$ cat config.mk
export PLATFORM = ihp-sg13g2
export DESIGN_NAME = aes_round_sequencer_flat
export DESIGN_NICKNAME = d
export VERILOG_FILES = /design/src/rtl/aes_ctrl_pkg.sv /design/src/rtl/aes_round_sequencer_if.sv /design/src/rtl/aes_round_ctr.sv /design/src/rtl/aes_round_sequencer.sv /design/src/flat_wrapper.sv
export SDC_FILE = /design/constraint.sdc
export NUM_CORES = 1
export LEC_CHECK = 0
export BUFFER_PORTS_ARGS = -buffer_cell sg13g2_buf_2
export CAP_MARGIN = 25
export CORE_AREA = 20 20 83 86
export DETAILED_ROUTE_END_ITERATION = 8
export DIE_AREA = 0 0 103 106
export SLEW_MARGIN = 10
export SYNTH_ARGS = -nofsm -noshare
export SYNTH_HDL_FRONTEND = slang
export SYNTH_SLANG_ARGS = --single-unit
$ cat constraint.sdc
create_clock -name clk -period 0.9 [get_ports clk]
set_clock_uncertainty 0.15 [all_clocks]
set_input_delay 0.09 -clock clk [delete_from_list [all_inputs] [get_ports clk]]
set_output_delay 0.09 -clock clk [all_outputs]
set_load 0.05 [all_outputs]
$ cat src/rtl/aes_ctrl_pkg.sv
// Shared types and helpers for the AES round sequencer slice.
// Optional abort port is enabled by defining AES_ABORT_EN.
package aes_ctrl_pkg;

  localparam int unsigned AES128_ROUNDS = 10;

  typedef enum logic [2:0] {
    StIdle,
    StArk0,
    StSub,
    StShift,
    StMix,
    StArk,
    StDone
  } aes_seq_state_t;

  function automatic logic last_round(input int unsigned idx, input int unsigned n);
    return idx == n;
  endfunction

endpackage

$ cat src/rtl/aes_round_sequencer_if.sv
// Handshake and step-enable bundle between the sequencer, block I/O, datapath and key schedule.
// Defining AES_ABORT_EN adds the abort request.
interface aes_round_sequencer_if #(
  parameter int unsigned KEY_IDX_W = 4
);
  logic                 in_valid;
  logic                 in_ready;
  logic                 load_in;
  logic                 sub_en;
  logic                 shift_en;
  logic                 mix_en;
  logic                 ark_en;
  logic                 key_req;
  logic [KEY_IDX_W-1:0] key_idx;
  logic                 key_ack;
  logic [KEY_IDX_W-1:0] round_idx;
  logic                 out_valid;
  logic                 out_ready;
  logic                 busy;
`ifdef AES_ABORT_EN
  logic                 abort;
`endif

  modport master (
    input  in_valid, key_ack, out_ready,
`ifdef AES_ABORT_EN
    input  abort,
`endif
    output in_ready, load_in, sub_en, shift_en, mix_en, ark_en, key_req, key_idx,
    output round_idx, out_valid, busy
  );

  modport slave (
    output in_valid, key_ack, out_ready,
`ifdef AES_ABORT_EN
    output abort,
`endif
    input  in_ready, load_in, sub_en, shift_en, mix_en, ark_en, key_req, key_idx,
    input  round_idx, out_valid, busy
  );

endinterface

$ cat src/rtl/aes_round_ctr.sv
// Round counter: clear, saturating increment and a last-round flag.
module aes_round_ctr
  import aes_ctrl_pkg::*;
#(
  parameter int unsigned NumRounds = AES128_ROUNDS,
  parameter int unsigned IdxW      = 4
) (
  input  logic            clk_i,
  input  logic            rst_ni,
  input  logic            clr_i,
  input  logic            inc_i,
  output logic [IdxW-1:0] idx_o,
  output logic            last_o
);

  logic [IdxW-1:0] idx_q, idx_d;

  assign idx_o  = idx_q;
  assign last_o = last_round(32'(idx_q), NumRounds);

  // Increment is blocked on the last round so the index can never wrap.
  always_comb begin
    idx_d = idx_q;
    if (clr_i) begin
      idx_d = '0;
    end else if (inc_i && !last_o) begin
      idx_d = idx_q + IdxW'(1);
    end
  end

  always_ff @(posedge clk_i or negedge rst_ni) begin
    if (!rst_ni) begin
      idx_q <= '0;
    end else begin
      idx_q <= idx_d;
    end
  end

endmodule

$ cat src/rtl/aes_round_sequencer.sv
// Step sequencer for the shared AES encrypt-round datapath; carries no data itself.
// Defining AES_ABORT_EN adds an abort input that returns the FSM to idle.
module aes_round_sequencer
  import aes_ctrl_pkg::*;
#(
  parameter int unsigned NUM_ROUNDS = AES128_ROUNDS,
  parameter int unsigned KEY_IDX_W  = 4
) (
  input  logic                  clk,
  input  logic                  rst_n,
  aes_round_sequencer_if.master bus
);

  aes_seq_state_t state_q, state_d;

  logic                 ctr_clr;
  logic                 ctr_inc;
  logic                 ctr_last;
  logic [KEY_IDX_W-1:0] ctr_idx;
  logic                 abort_act;

  logic in_ready, load_in, sub_en, shift_en, mix_en, ark_en, key_req, out_valid, busy;

`ifdef AES_ABORT_EN
  assign abort_act = bus.abort && (state_q != StIdle);
`else
  assign abort_act = 1'b0;
`endif

  aes_round_ctr #(
    .NumRounds (NUM_ROUNDS),
    .IdxW      (KEY_IDX_W)
  ) u_round_ctr (
    .clk_i  (clk),
    .rst_ni (rst_n),
    .clr_i  (ctr_clr),
    .inc_i  (ctr_inc),
    .idx_o  (ctr_idx),
    .last_o (ctr_last)
  );

  always_ff @(posedge clk or negedge rst_n) begin
    if (!rst_n) begin
      state_q <= StIdle;
    end else begin
      state_q <= state_d;
    end
  end

  always_comb begin
    state_d = state_q;
    ctr_clr = 1'b0;
    ctr_inc = 1'b0;
    unique case (state_q)
      StIdle: begin
        if (bus.in_valid) begin
          state_d = StArk0;
          ctr_clr = 1'b1;
        end
      end
      StArk0: begin
        if (bus.key_ack) begin
          state_d = StSub;
          ctr_inc = 1'b1;
        end
      end
      StSub:   state_d = StShift;
      // Final round skips MixColumns.
      StShift: state_d = ctr_last ? StArk : StMix;
      StMix:   state_d = StArk;
      StArk: begin
        if (bus.key_ack) begin
          if (ctr_last) begin
            state_d = StDone;
          end else begin
            state_d = StSub;
            ctr_inc = 1'b1;
          end
        end
      end
      StDone: begin
        if (bus.out_ready) begin
          state_d = StIdle;
        end
      end
      default: state_d = StIdle;
    endcase
    if (abort_act) begin
      state_d = StIdle;
      ctr_clr = 1'b1;
      ctr_inc = 1'b0;
    end
  end

  always_comb begin
    in_ready  = (state_q == StIdle);
    busy      = (state_q != StIdle);
    load_in   = 1'b0;
    sub_en    = 1'b0;
    shift_en  = 1'b0;
    mix_en    = 1'b0;
    ark_en    = 1'b0;
    key_req   = 1'b0;
    out_valid = 1'b0;
    unique case (state_q)
      StIdle:  load_in = bus.in_valid;
      StArk0, StArk: begin
        key_req = 1'b1;
        ark_en  = bus.key_ack;
      end
      StSub:   sub_en    = 1'b1;
      StShift: shift_en  = 1'b1;
      StMix:   mix_en    = 1'b1;
      StDone:  out_valid = 1'b1;
      default: ;
    endcase
    if (abort_act) begin
      sub_en   = 1'b0;
      shift_en = 1'b0;
      mix_en   = 1'b0;
      ark_en   = 1'b0;
      key_req  = 1'b0;
    end
  end

  assign bus.in_ready  = in_ready;
  assign bus.load_in   = load_in;
  assign bus.sub_en    = sub_en;
  assign bus.shift_en  = shift_en;
  assign bus.mix_en    = mix_en;
  assign bus.ark_en    = ark_en;
  assign bus.key_req   = key_req;
  assign bus.key_idx   = ctr_idx;
  assign bus.round_idx = ctr_idx;
  assign bus.out_valid = out_valid;
  assign bus.busy      = busy;

endmodule

$ cat src/flat_wrapper.sv
// flat-port wrapper written by rule: the top's interface ports become plain ports
module aes_round_sequencer_flat import aes_ctrl_pkg::*;
#(
  parameter int unsigned NUM_ROUNDS = AES128_ROUNDS,
  parameter int unsigned KEY_IDX_W  = 4
)
  (clk, rst_n, bus_in_valid, bus_key_ack, bus_out_ready, bus_in_ready, bus_load_in, bus_sub_en, bus_shift_en, bus_mix_en, bus_ark_en, bus_key_req, bus_key_idx, bus_round_idx, bus_out_valid, bus_busy);
  aes_round_sequencer_if #(.KEY_IDX_W(KEY_IDX_W)) bus_i ();
  input  logic clk;
  input  logic rst_n;
  input wire logic [$bits(bus_i.in_valid)-1:0] bus_in_valid;
  input wire logic [$bits(bus_i.key_ack)-1:0] bus_key_ack;
  input wire logic [$bits(bus_i.out_ready)-1:0] bus_out_ready;
  output wire logic [$bits(bus_i.in_ready)-1:0] bus_in_ready;
  output wire logic [$bits(bus_i.load_in)-1:0] bus_load_in;
  output wire logic [$bits(bus_i.sub_en)-1:0] bus_sub_en;
  output wire logic [$bits(bus_i.shift_en)-1:0] bus_shift_en;
  output wire logic [$bits(bus_i.mix_en)-1:0] bus_mix_en;
  output wire logic [$bits(bus_i.ark_en)-1:0] bus_ark_en;
  output wire logic [$bits(bus_i.key_req)-1:0] bus_key_req;
  output wire logic [$bits(bus_i.key_idx)-1:0] bus_key_idx;
  output wire logic [$bits(bus_i.round_idx)-1:0] bus_round_idx;
  output wire logic [$bits(bus_i.out_valid)-1:0] bus_out_valid;
  output wire logic [$bits(bus_i.busy)-1:0] bus_busy;
  assign bus_i.in_valid = bus_in_valid;
  assign bus_i.key_ack = bus_key_ack;
  assign bus_i.out_ready = bus_out_ready;
  assign bus_in_ready = bus_i.in_ready;
  assign bus_load_in = bus_i.load_in;
  assign bus_sub_en = bus_i.sub_en;
  assign bus_shift_en = bus_i.shift_en;
  assign bus_mix_en = bus_i.mix_en;
  assign bus_ark_en = bus_i.ark_en;
  assign bus_key_req = bus_i.key_req;
  assign bus_key_idx = bus_i.key_idx;
  assign bus_round_idx = bus_i.round_idx;
  assign bus_out_valid = bus_i.out_valid;
  assign bus_busy = bus_i.busy;
  aes_round_sequencer #(.NUM_ROUNDS(NUM_ROUNDS), .KEY_IDX_W(KEY_IDX_W)) u_core (.clk(clk), .rst_n(rst_n), .bus(bus_i));
endmodule
# [Word level (Yosys, flattened, before mapping)]
# Cells that the tools add are included.
# Widths: inputs -> output; s select.
[totals] ramBits=0 memories=0 mem_bits_ro=0 elab_cells=43 reg_bits=7 latchBits=0 output_inout_bits=17
[classes] add_sub_neg=1 bitwise_logic=0 order_cmp=0 muxes=22 n_div=0 n_shift=0 n_eq_ne=11 reduce_logical=7 n_mul=0
[op_table] operator="$pmux 3 s7" count=1
[op_table] operator="$mux 3" count=5
[op_table] operator="$mux 1" count=13
[op_table] operator="$eq 3x3->1 const B" count=3
[op_table] operator="$mux 4" count=2
[op_table] operator="$ne 2x2->1 const B" count=4
[op_table] operator="$eq 3x2->1 const B" count=2
[op_table] operator="$add 4x1->4 const B" count=1
[op_table] operator="$eq 4x4->1 const B" count=1
[op_table] operator="$reduce_and 4->1" count=1
[op_table] operator="$eq 3x1->1 const B" count=1
[op_table] operator="$logic_not 3->1" count=1
[op_table] operator="$reduce_bool 3->1" count=1
[op_table] operator="$pmux 1 s2" count=1
[op_table] operator="$reduce_bool 2->1" count=1
[op_table] operator="$reduce_or 2->1" count=1
[op_table] operator="$logic_and 1x1->1" count=1
[op_table] operator="$logic_not 1->1" count=1

# [Depth between registers and ports, before layout]
# Gate-level depths: netlist of run 1.
[logic_depth] depth_word=7 ltp_mapped=4 depth_no_buf=3

# [Hierarchy]
# Synthesis of run 1 repeated with hierarchy kept, for this count alone.
[hier_totals] cells_unflattened=49 area_unflattened_um2=743.9
[modules_own_cells] module="aes_round_sequencer" n_inst=1 cells_each=31 area_each_um2=404.6
[modules_own_cells] module="aes_round_ctr" n_inst=1 cells_each=18 area_each_um2=339.3

# [Worst setup path after synthesis of run 1]
# No wires, ideal clock.
[synth_timing] kind="register to register" start="reg u_core.state_q[1]" end="reg u_core.u_round_ctr.idx_q[1] (netlist: u_core.u_round_ctr.idx_o[1])" t_arrival_ps=1010 required_ps=618 setup_time_ps=132 path_slack_ps=-392 stages_incl_launch_ff=5 cell_sequence="dfrbpq_1 > buf_16 > nor3_2 > and2_1 > a21oi_1"
[synth_rtl] element="from (decl)" line_no="aes_round_sequencer.sv:14" text="aes_seq_state_t state_q, state_d;"
[synth_rtl] element="from (signal assigned)" line_no="aes_round_sequencer.sv:44" text="state_q <= StIdle;"
[synth_rtl] element="from (signal assigned)" line_no="aes_round_sequencer.sv:46" text="state_q <= state_d;"
[synth_rtl] element="$logic_not 3->1 *"
[synth_rtl] element="via bus_in_ready" line_no="flat_wrapper.sv:14" text="output wire logic [$bits(bus_i.in_ready)-1:0] bus_in_ready;"
[synth_rtl] element="$mux 1 *" line_no="aes_round_sequencer.sv:54" text="unique case (state_q)"
[synth_rtl] element="$mux 4 / $reduce_bool 2->1 (equally long branches)"
[synth_rtl] element="to (signal assigned)" line_no="aes_round_ctr.sv:35" text="idx_q <= idx_d;"
[synth_rtl] element="to (decl)" line_no="aes_round_ctr.sv:16" text="logic [IdxW-1:0] idx_q, idx_d;"
# Mark *: on every way through the listed nets, which the timed path passes. The rest lies on a longest branch.
# A chain may end at the register's enable or synchronous reset.

# [Worst setup path after layout of run 1]
[layout_timing] start="reg u_core.state_q[2]" end="out bus_sub_en"
[layout_via] elab_chain_cells=2
[layout_rtl] element="$eq 3x2->1" line_no="aes_round_sequencer.sv:105" text="unique case (state_q)"
[layout_rtl] element="$mux 1" line_no="aes_round_sequencer.sv:105"
[layout_rtl] element="to (decl)" line_no="flat_wrapper.sv:16" text="output wire logic [$bits(bus_i.sub_en)-1:0] bus_sub_en;"
# No other way between the ends.

==> flow_metrics.env, run 1 <==
export IMPL_detailed_place_hpwl_um=1660
export IMPL_clk_latency_ns=0.15
export IMPL_status="finished with violations"
export IMPL_gr_total_overflow=0
export IMPL_numPortBuffers=21
export IMPL_syn_to_final_growth_pct=63.1
export IMPL_die_area_mm2=0.0109
export IMPL_clkSinkCount=7
export IMPL_grt_setup_unrepaired="true"
export IMPL_arrival_ns=0.75
export IMPL_power_density_mw_per_mm2=1880
export IMPL_worst_r2r_setup_slack_ns=-0.06
export IMPL_layout_cells_non_filler=96
export IMPL_firstDrtPassIters=2
export IMPL_tightest_slew_ns=0.130
export IMPL_yosysTopAreaCellShare_pct=38.6
export IMPL_reg2regPathDepth=5
export IMPL_grt_usage_pct=2.83
export IMPL_grt_pass1_vias=532
export IMPL_violations="setup timing"
export IMPL_num_tap_cells=0
export IMPL_place_inst=84
export IMPL_syn_nets=64
export IMPL_grt_max_degree=9
export IMPL_cts_buffer_depth=2
export IMPL_critPathMostFrequentCell="buf_8"
export IMPL_initial_core_util_pct=23.6
export IMPL_clkTransAtPathRegs_ns=0.05
export IMPL_die_w_um=103
export IMPL_final_area_mm2=0.00145
export IMPL_setup_slack_ns=-0.0915
export IMPL_drv_slew=0
export IMPL_r2r_end="u_core.u_round_ctr.idx_o[1]"
export IMPL_syn_inst=59
export IMPL_ys_top_cells_by_count="8 x inv_1, 7 x dfrbpq_1, 6 x a21oi_1"
export IMPL_fin_hold_ws_ns=0.0307
export IMPL_synth_top_area_cell="dfrbpq_1"
export IMPL_ys_flop_type="dfrbpq_1"
export IMPL_grt_pass1_wl_um=3350
export IMPL_clock_fmax_mhz=1010
export IMPL_core_area_mm2=0.00377
export IMPL_cp_max_fo=3
export IMPL_worstSetupStartpointType="flop"
export IMPL_die_height_um=106
export IMPL_synthDistinctLibCells=21
export IMPL_drt_antenna_violating_nets=0
export IMPL_hp_class="primary input to async pin"
export IMPL_drv_fanout=0
export IMPL_routed_via_density=5.14
export IMPL_finalSetupTns_ns=-0.591
export IMPL_utilization_pct=38.4
export IMPL_layout_nets=102
export IMPL_yosysMostFrequentCell="inv_1"
export IMPL_cts_tree="built"
export IMPL_p_total_mw=2.73
export IMPL_peakVddDrop_mv=9.09
export IMPL_path_buf_inv=3
export IMPL_synth_area_um2=889
export IMPL_critPathCaptureType="primary output"
export IMPL_crit_chain="buf_8 > buf_8 > nor3_2 > buf_8"
export IMPL_syn_avg_cell_area_um2=15.1
export IMPL_yosys_top_cells_area="dfrbpq_1 39%, buf_16 10%, a21oi_1 6.1%"
export IMPL_hold_viol_final=0
export IMPL_drtIter0Drc=31
export IMPL_antenna_found_initial=0
export IMPL_dp_slack_ns=-0.000929
export IMPL_drc=0
export IMPL_ys_ff_latch=7
export IMPL_criticalPathCategory="flop to primary output"
export IMPL_h_tree_depth=1
export IMPL_cts_root_buf="buf_2"
export IMPL_wl_per_cell_um=22.7
export IMPL_cp_slowest_cell="dfrbpq_2"
export IMPL_rr_startpoint="u_core.state_q[1]"
export IMPL_rows=16
export IMPL_drv_cap=0
export IMPL_min_period_ns=0.991
export IMPL_antenna_cells=0
export IMPL_dr_total_vias=493
export IMPL_synth_yosys_seq_area_share_pct=38.6
export IMPL_place_area_mm2=0.00104
export IMPL_layout_drive_gt1_share_pct=57.3
export IMPL_cts_buffers=3
export IMPL_setup_viol=13
export IMPL_timing_slew_headroom_pct=94.8
export IMPL_p_leak_nw=158
export IMPL_place_gp_congestion=0.526
export IMPL_max_stage_delay_ns=0.20
export IMPL_final_period_utilization_pct=110
export IMPL_path_delay_family="buffers and inverters"
export IMPL_wirelength_um=2180
export IMPL_critPathRequiredTime_ns=0.66
export IMPL_yosys_warnings=1
export IMPL_ios=22
per-layer routing:
| metal | GRT usage, % | part of all wire, % | routed length [µm] |
|---|---|---|---|
| Metal2 | 7.17 | 54 | 1190 |
| Metal3 | 4.54 | 45 | 983 |
| Metal4 | 0 | 0.32 | 7 |
| Metal5 | 0 | 0 | 0 |
how the worst max path moves through the flow:
stage / from / end / slack, ns / depth (start not counted)
3_5_place_dp: u_core.state_q[1] / bus_load_in / -0.0009 / 3
3_3_place_gp: u_core.u_round_ctr.idx_o[1] / u_core.state_q[2] / -0.003 / 3
4_1_cts: u_core.state_q[1] / bus_load_in / -0.10 / 3
5_1_grt: u_core.state_q[2] / bus_sub_en / -0.15 / 4
2_1_floorplan: u_core.state_q[0] / u_core.u_round_ctr.idx_o[1] / -0.33 / 4
6_report: u_core.state_q[2] / bus_sub_en / -0.09 / 4
sequential cells by signal, summed over array words and instances, names as in the netlist:
signal                    count
u_core.u_round_ctr.idx_o      4
u_core.state_q                3
power by group:
group | internal (mW) | switching (mW) | total, mW
clock | 0.0691 | 0.0728 | 0.142
sequential | 0.639 | 0.0985 | 0.737
combinational | 0.841 | 1.01 | 1.85
total | 1.55 | 1.18 | 2.73
cell type report:
cell class,count,area (µm²)
fillers,250,2320
repair buffers,39,555
multi-input cells,38,445
flip-flops and latches,7,350
inverters,8,67.1
clock buffers,3,27.2
clock inverters,1,5.44
cells by family after synthesis:
group / count (synthesis) / synth area share, %
simple gates: 23 / 24.5
buf+inv: 14 / 18.4
compound gates: 13 / 14.5
flops: 7 / 38.6
mux: 2 / 4.08
cells in the final DEF (no fill, tap or decap), drive strengths merged:
| cell | synthesis | final |
|---|---|---|
| a21o | 1 | 1 |
| a21oi | 6 | 6 |
| a221oi | 1 | 1 |
| a22oi | 1 | 1 |
| and2 | 3 | 3 |
| and4 | 1 | 1 |
| buf | 6 | 42 |
| dfrbpq | 7 | 7 |
| inv | 8 | 9 |
| mux2 | 2 | 2 |
| nand2 | 3 | 3 |
| nand2b | 1 | 1 |
| nand3 | 2 | 2 |
| nand3b | 1 | 1 |
| nor2 | 3 | 3 |
| nor2b | 3 | 3 |
| nor3 | 5 | 5 |
| o21ai | 4 | 4 |
| or3 | 1 | 1 |
repair_timing:
action                                  CTS  global route
setup buffers                             6             3
pin swaps                                 5             9
hold buffers                              0             0
resized for setup                        35            22
endpoints found under the setup margin   12            19
(Power assumes the default switching activity.)
==> run 2: changes to the inputs <==
--- a/config.mk
+++ b/config.mk
@@ -6,7 +6,6 @@
 export NUM_CORES = 1
 export LEC_CHECK = 0
 export BUFFER_PORTS_ARGS = -buffer_cell sg13g2_buf_2
-export CAP_MARGIN = 25
 export CORE_AREA = 20 20 83 86
 export DETAILED_ROUTE_END_ITERATION = 8
 export DIE_AREA = 0 0 103 106
==> constraint.sdc (replaced) <==
create_clock -name clk -period 0.9 [get_ports clk]
set_clock_uncertainty 0.15 [all_clocks]
set_input_delay 0.09 -clock clk [delete_from_list [all_inputs] [get_ports clk]]
set_output_delay 0.09 -clock clk [all_outputs]
set_load 0.02 [all_outputs]
==> run 2 against run 1 <==
Effect of this change:
- critical path type unchanged
- die area did not move
- largest power group unchanged
- utilization fell by 5.2 points
- critical path depth fell by 1
- combinational power fell by 36%
- count of clock-buffer cells in the layout did not move
- via count fell by 0.81%
- the flow still finishes with violations (setup timing)
- sequential power fell by 2%
==> flow_metrics.env, run 2 (synthesized netlist as in run 1, its figures left out) <==
export IMPL_drtIter0Drc=21
export IMPL_grt_setup_unrepaired="true"
export IMPL_grt_pass1_vias=492
export IMPL_cts_buffers=3
export IMPL_wl_per_cell_um=22.3
export IMPL_drv_slew=0
export IMPL_r2r_end="u_core.u_round_ctr.idx_o[3]"
export IMPL_critPathRequiredTime_ns=0.66
export IMPL_initial_core_util_pct=23.6
export IMPL_hp_class="primary input to flop"
export IMPL_n_fill_cell=268
export IMPL_die_height_um=106
export IMPL_routed_via_density=5.20
export IMPL_worstHoldEndpoint="u_core.state_q[1]"
export IMPL_die_area_mm2=0.0109
export IMPL_cts_tree="built"
export IMPL_cts_root_buf="buf_2"
export IMPL_ios=22
export IMPL_criticalPathCategory="flop to primary output"
export IMPL_peakVddDrop_mv=7.70
export IMPL_drt_antenna_violating_nets=0
export IMPL_crit_start="u_core.state_q[0]"
export IMPL_wirelength_um=2100
export IMPL_dp_slack_ns=0.00316
export IMPL_die_w_um=103
export IMPL_layout_nets=100
export IMPL_antenna_found_initial=0
export IMPL_syn_to_final_growth_pct=41.0
export IMPL_timing_slew_headroom_pct=94.5
export IMPL_h_tree_depth=1
export IMPL_drv_fanout=0
export IMPL_place_gp_congestion=0.525
export IMPL_clkTransAtPathRegs_ns=0.05
export IMPL_violations="setup timing"
export IMPL_rr_startpoint="u_core.state_q[1]"
export IMPL_reg2regPathDepth=4
export IMPL_place_area_mm2=0.00104
export IMPL_critPathCaptureType="primary output"
export IMPL_final_area_mm2=0.00125
export IMPL_num_tap_cells=0
export IMPL_numPortBuffers=21
export IMPL_cts_buffer_depth=2
export IMPL_p_total_mw=2.05
export IMPL_seqCellArea_um2=350
export IMPL_final_period_utilization_pct=109
export IMPL_p_leak_nw=164
export IMPL_setup_viol=12
export IMPL_core_area_mm2=0.00377
export IMPL_hold_viol_final=0
export IMPL_multiInputGateArea_um2=415
export IMPL_arrival_ns=0.74
export IMPL_final_cell_mix="24 x buf_2, 9 x buf_1, 6 x inv_1"
export IMPL_antenna_cells=0
export IMPL_grt_max_degree=9
export IMPL_firstDrtPassIters=4
export IMPL_detailed_place_hpwl_um=1660
export IMPL_grt_pass1_wl_um=3150
export IMPL_tightest_slew_ns=0.138
export IMPL_layout_commonest_cell="buf_2"
export IMPL_holdPathStages=3
export IMPL_drv_cap=0
export IMPL_clkSinkCount=7
export IMPL_worstSetupStartpointType="flop"
export IMPL_grt_usage_pct=2.79
export IMPL_clock_fmax_mhz=1020
export IMPL_clk_latency_ns=0.15
export IMPL_dr_total_vias=489
export IMPL_worst_r2r_setup_slack_ns=-0.01
export IMPL_gr_total_overflow=0
export IMPL_drc=0
export IMPL_min_period_ns=0.977
export IMPL_min_from="bus_out_ready"
export IMPL_largest_reg_flops=4
export IMPL_power_density_mw_per_mm2=1640
export IMPL_ctsHoldBuffers=0
export IMPL_layout_drive_gt1_share_pct=48.9
export IMPL_rows=16
export IMPL_setup_slack_ns=-0.0769
export IMPL_cp_max_fo=4
export IMPL_status="finished with violations"
-- run 2: metrics by stage --
| step | std cells | hold slack [ns] | setup TNS, ns | util (%) |
|---|---|---|---|---|
| 3_3_place_gp | 84 | 0.174 | 0 | 27.6 |
| 2_1_floorplan | 59 | 0.0370 | -0.391 | - |
| 5_1_grt | 94 | 0.0304 | -1.21 | 33.2 |
| 4_1_cts | 95 | 0.0118 | -0.647 | 32.3 |
| 6_report | 94 | 0.0191 | -0.546 | 33.2 |
| 3_5_place_dp | 84 | 0.181 | 0 | 27.6 |
-- run 2: layout make-up --
cell class | count | area share (%)
Clock buffer | 3 | 2.17
Clock inverter | 1 | 0.434
Inverter | 8 | 4.20
Multi-Input combinational cell | 38 | 33.1
Sequential cell | 7 | 27.9
Timing Repair Buffer | 37 | 32.1
-- run 2: metal layers --
metal / share of wire (%) / track usage [%] / wire [µm]
Metal2: 53 / 7.17 / 1110
Metal3: 46 / 4.41 / 969
Metal4: 0.71 / 0 / 15
Metal5: 0 / 0 / 0
-- run 2: worst max path at each step --
stage / end / cells after the start
3_5_place_dp: u_core.u_round_ctr.idx_o[3] / 3
4_1_cts: bus_in_ready / 3
2_1_floorplan: u_core.u_round_ctr.idx_o[0] / 4
5_1_grt: bus_load_in / 3
3_3_place_gp: u_core.u_round_ctr.idx_o[0] / 3
6_report: bus_load_in / 3
-- run 2: what timing repair did --
action / in CTS / in global routing
setup endpoints to repair: 11 / 16
setup buffers: 7 / 0
resized for setup: 16 / 9
pin swaps: 3 / 4
cloned: 0 / 0
-- run 2: critical path, cell delays in order (launching register included) --
cell	delay, ns
dfrbpq_2	0.21
nor3_2	0.14
and2_2	0.15
buf_8	0.08
-- run 2: where the power goes --
part | switching [mW] | total [mW] | internal [mW]
clock | 0.0762 | 0.146 | 0.0692
combinational | 0.608 | 1.18 | 0.577
sequential | 0.0840 | 0.722 | 0.638
total | 0.768 | 2.05 | 1.28
==> run 3: changes to the inputs <==
--- a/config.mk
+++ b/config.mk
@@ -5,6 +5,7 @@
 export SDC_FILE = /design/constraint.sdc
 export NUM_CORES = 1
 export LEC_CHECK = 0
+export ABC_AREA = 1
 export BUFFER_PORTS_ARGS = -buffer_cell sg13g2_buf_2
 export CORE_AREA = 20 20 83 86
 export DETAILED_ROUTE_END_ITERATION = 8
==> run 3 against run 2 <==
Effect of this change:
- the flow still finishes with violations (setup timing)
- largest cell class is now non-clock buffers
- sequential power is 7.5% lower
- largest power group unchanged
- synthesized cell count grew 20%
- register-to-register slack got worse by 0.11 ns
==> flow_metrics.env, run 3 <==
export IMPL_status="finished with violations"
export IMPL_violations="setup timing"
export IMPL_cp_max_fo=4
export IMPL_combPwrFrac_pct=63.8
export IMPL_p_clk_share_pct=6.3
export IMPL_layout_commonest_cell="buf_2"
export IMPL_synth_area_um2=875
export IMPL_power_density_mw_per_mm2=1530
export IMPL_hp_class="primary input to async pin"
export IMPL_place_area_mm2=0.00116
export IMPL_layout_nets=125
export IMPL_multiInputGateArea_um2=472
export IMPL_ys_ff_latch=7
export IMPL_drtIter0Drc=25
export IMPL_initial_core_util_pct=23.2
export IMPL_cts_root_buf="buf_2"
export IMPL_clk_latency_ns=0.15
export IMPL_tightest_slew_ns=0.132
export IMPL_largest_reg_flops=4
export IMPL_drv_cap=0
export IMPL_dr_total_vias=569
export IMPL_die_w_um=103
export IMPL_seqCellArea_um2=348
export IMPL_power_share_switching_pct=38.9
export IMPL_syn_nets=76
export IMPL_routed_via_density=4.78
export IMPL_syn_avg_cell_area_um2=12.3
export IMPL_grt_usage_pct=3.30
export IMPL_drc=0
export IMPL_p_sw_uw=868
export IMPL_syn_to_final_growth_pct=66.6
export IMPL_h_tree_depth=1
export IMPL_firstDrtPassIters=4
export IMPL_utilization_pct=38.6
export IMPL_arrival_ns=0.92
export IMPL_num_tap_cells=0
export IMPL_antenna_cells=0
export IMPL_reg2regPathDepth=8
export IMPL_yosys_top_cells_area="dfrbpq_1 39%, nand2_1 16%, nor2_1 8.3%"
export IMPL_yosysTopAreaCellShare_pct=39.2
export IMPL_synth_yosys_seq_area_share_pct=39.2
export IMPL_setup_viol=15
export IMPL_ys_top_cells_by_count="19 x nand2_1, 10 x nor2_1, 8 x inv_1, 7 x dfrbpq_1"
export IMPL_worst_r2r_setup_slack_ns=-0.12
export IMPL_antenna_found_initial=0
export IMPL_cts_buffers=3
export IMPL_r2r_end="u_core.state_q[2]"
export IMPL_p_total_mw=2.23
export IMPL_critPathRequiredTime_ns=0.79
export IMPL_hold_viol_final=0
export IMPL_timing_slew_headroom_pct=94.7
export IMPL_critPathCaptureType="flop"
export IMPL_synthDistinctLibCells=18
export IMPL_clkTransAtPathRegs_ns=0.05
export IMPL_detailed_place_hpwl_um=1840
export IMPL_internal_power_mw=1.36
export IMPL_grt_max_degree=8
export IMPL_setup_slack_ns=-0.125
export IMPL_rr_startpoint="u_core.state_q[1]"
export IMPL_clock_fmax_mhz=976
export IMPL_final_period_utilization_pct=114
export IMPL_place_gp_congestion=0.490
export IMPL_syn_inst=71
export IMPL_rows=16
export IMPL_wirelength_um=2620
export IMPL_final_cell_mix="24 x buf_2, 19 x buf_1, 14 x nand2_1"
export IMPL_worstSetupStartpointType="flop"
export IMPL_drv_slew=0
export IMPL_ys_flop_type="dfrbpq_1"
export IMPL_layout_drive_gt1_share_pct=53.8
export IMPL_wl_per_cell_um=22.0
export IMPL_grt_pass1_vias=567
export IMPL_finalSetupTns_ns=-1.29
export IMPL_final_area_mm2=0.00146
export IMPL_peakVddDrop_mv=8.20
export IMPL_dp_slack_ns=-0.0755
export IMPL_die_height_um=106
export IMPL_grt_setup_unrepaired="true"
export IMPL_drt_antenna_violating_nets=0
export IMPL_core_area_mm2=0.00377
export IMPL_grt_pass1_wl_um=3810
export IMPL_cts_tree="built"
export IMPL_cts_buffer_depth=2
export IMPL_drv_fanout=0
export IMPL_n_fill_cell=258
export IMPL_numPortBuffers=21
export IMPL_ios=22
export IMPL_criticalPathCategory="flop to flop"
export IMPL_min_period_ns=1.02
export IMPL_gr_total_overflow=0
export IMPL_synth_top_area_cell="dfrbpq_1"
export IMPL_clkSinkCount=7
export IMPL_yosys_warnings=1
export IMPL_seq_power_share_pct=29.9
export IMPL_die_area_mm2=0.0109
export IMPL_p_leak_nw=154
export IMPL_yosysMostFrequentCell="nand2_1"
run 3: power by group through the flow:
stage          clock (mW)  combinational [mW]  sequential (mW)
6_report            0.140                1.42            0.668
3_5_place_dp            0               0.958            0.657
2_1_floorplan           0               0.570            0.673
3_3_place_gp            0               0.938            0.651
5_1_grt             0.151                1.54            0.680
4_1_cts             0.142                1.20            0.673
run 3: metrics by stage:
step,hold WS [ns],cells
2_1_floorplan,0.0370,71
3_3_place_gp,0.159,105
3_5_place_dp,0.173,105
4_1_cts,0.0240,113
5_1_grt,0.0276,119
6_report,0.0276,119
run 3: worst max-delay path by stage:
stage,from,endpoint,cells past startpoint
6_report,u_core.state_q[1],u_core.state_q[2],8
5_1_grt,u_core.state_q[1],u_core.state_q[2],8
4_1_cts,u_core.state_q[1],bus_ark_en,5
3_5_place_dp,u_core.state_q[1],u_core.u_round_ctr.idx_o[2],6
3_3_place_gp,u_core.state_q[1],u_core.u_round_ctr.idx_o[1],7
2_1_floorplan,u_core.state_q[0],u_core.u_round_ctr.idx_o[1],7
run 3: metal layers:
| metal | GRT usage [%] | wire, µm | vias up |
|---|---|---|---|
| Metal3 | 4.15 | 907 | 6 |
| Metal4 | 0 | 21 | 0 |
| Metal5 | 0 | 0 | - |
| Metal2 | 9.98 | 1690 | 253 |
| Metal1 | - | - | 310 |
run 3: layout make-up:
type	instances	area share (%)
Inverter	10	4.98
Clock inverter	1	0.374
Timing Repair Buffer	49	36.5
Multi-Input combinational cell	49	32.4
Sequential cell	7	23.9
Clock buffer	3	1.87
run 3: timing repair:
item / 4_1_cts / 5_1_grt
gates cloned: 0 / 0
gates resized for setup: 25 / 9
hold buffers: 0 / 0
setup buffers: 4 / 6
endpoints found under the setup margin: 16 / 16
pin swaps: 3 / 10
run 3: logic make-up (layout without fill, tap and decap cells):
family	Yosys count	in the layout	share of synthesized area, %
compound gates	3	3	3.11
xor+xnor	1	1	1.66
buf+inv	15	63	12.7
flops	7	7	39.2
simple gates	45	45	43.4
run 3: worst max-delay path, cell delays in order (launching register included):
cell	delay, ns
dfrbpq_2	0.22
buf_2	0.08
nand2_2	0.06
nor2_2	0.08
nand2b_1	0.10
nand2_2	0.06
buf_2	0.08
nand2_2	0.04
nand2_1	0.03
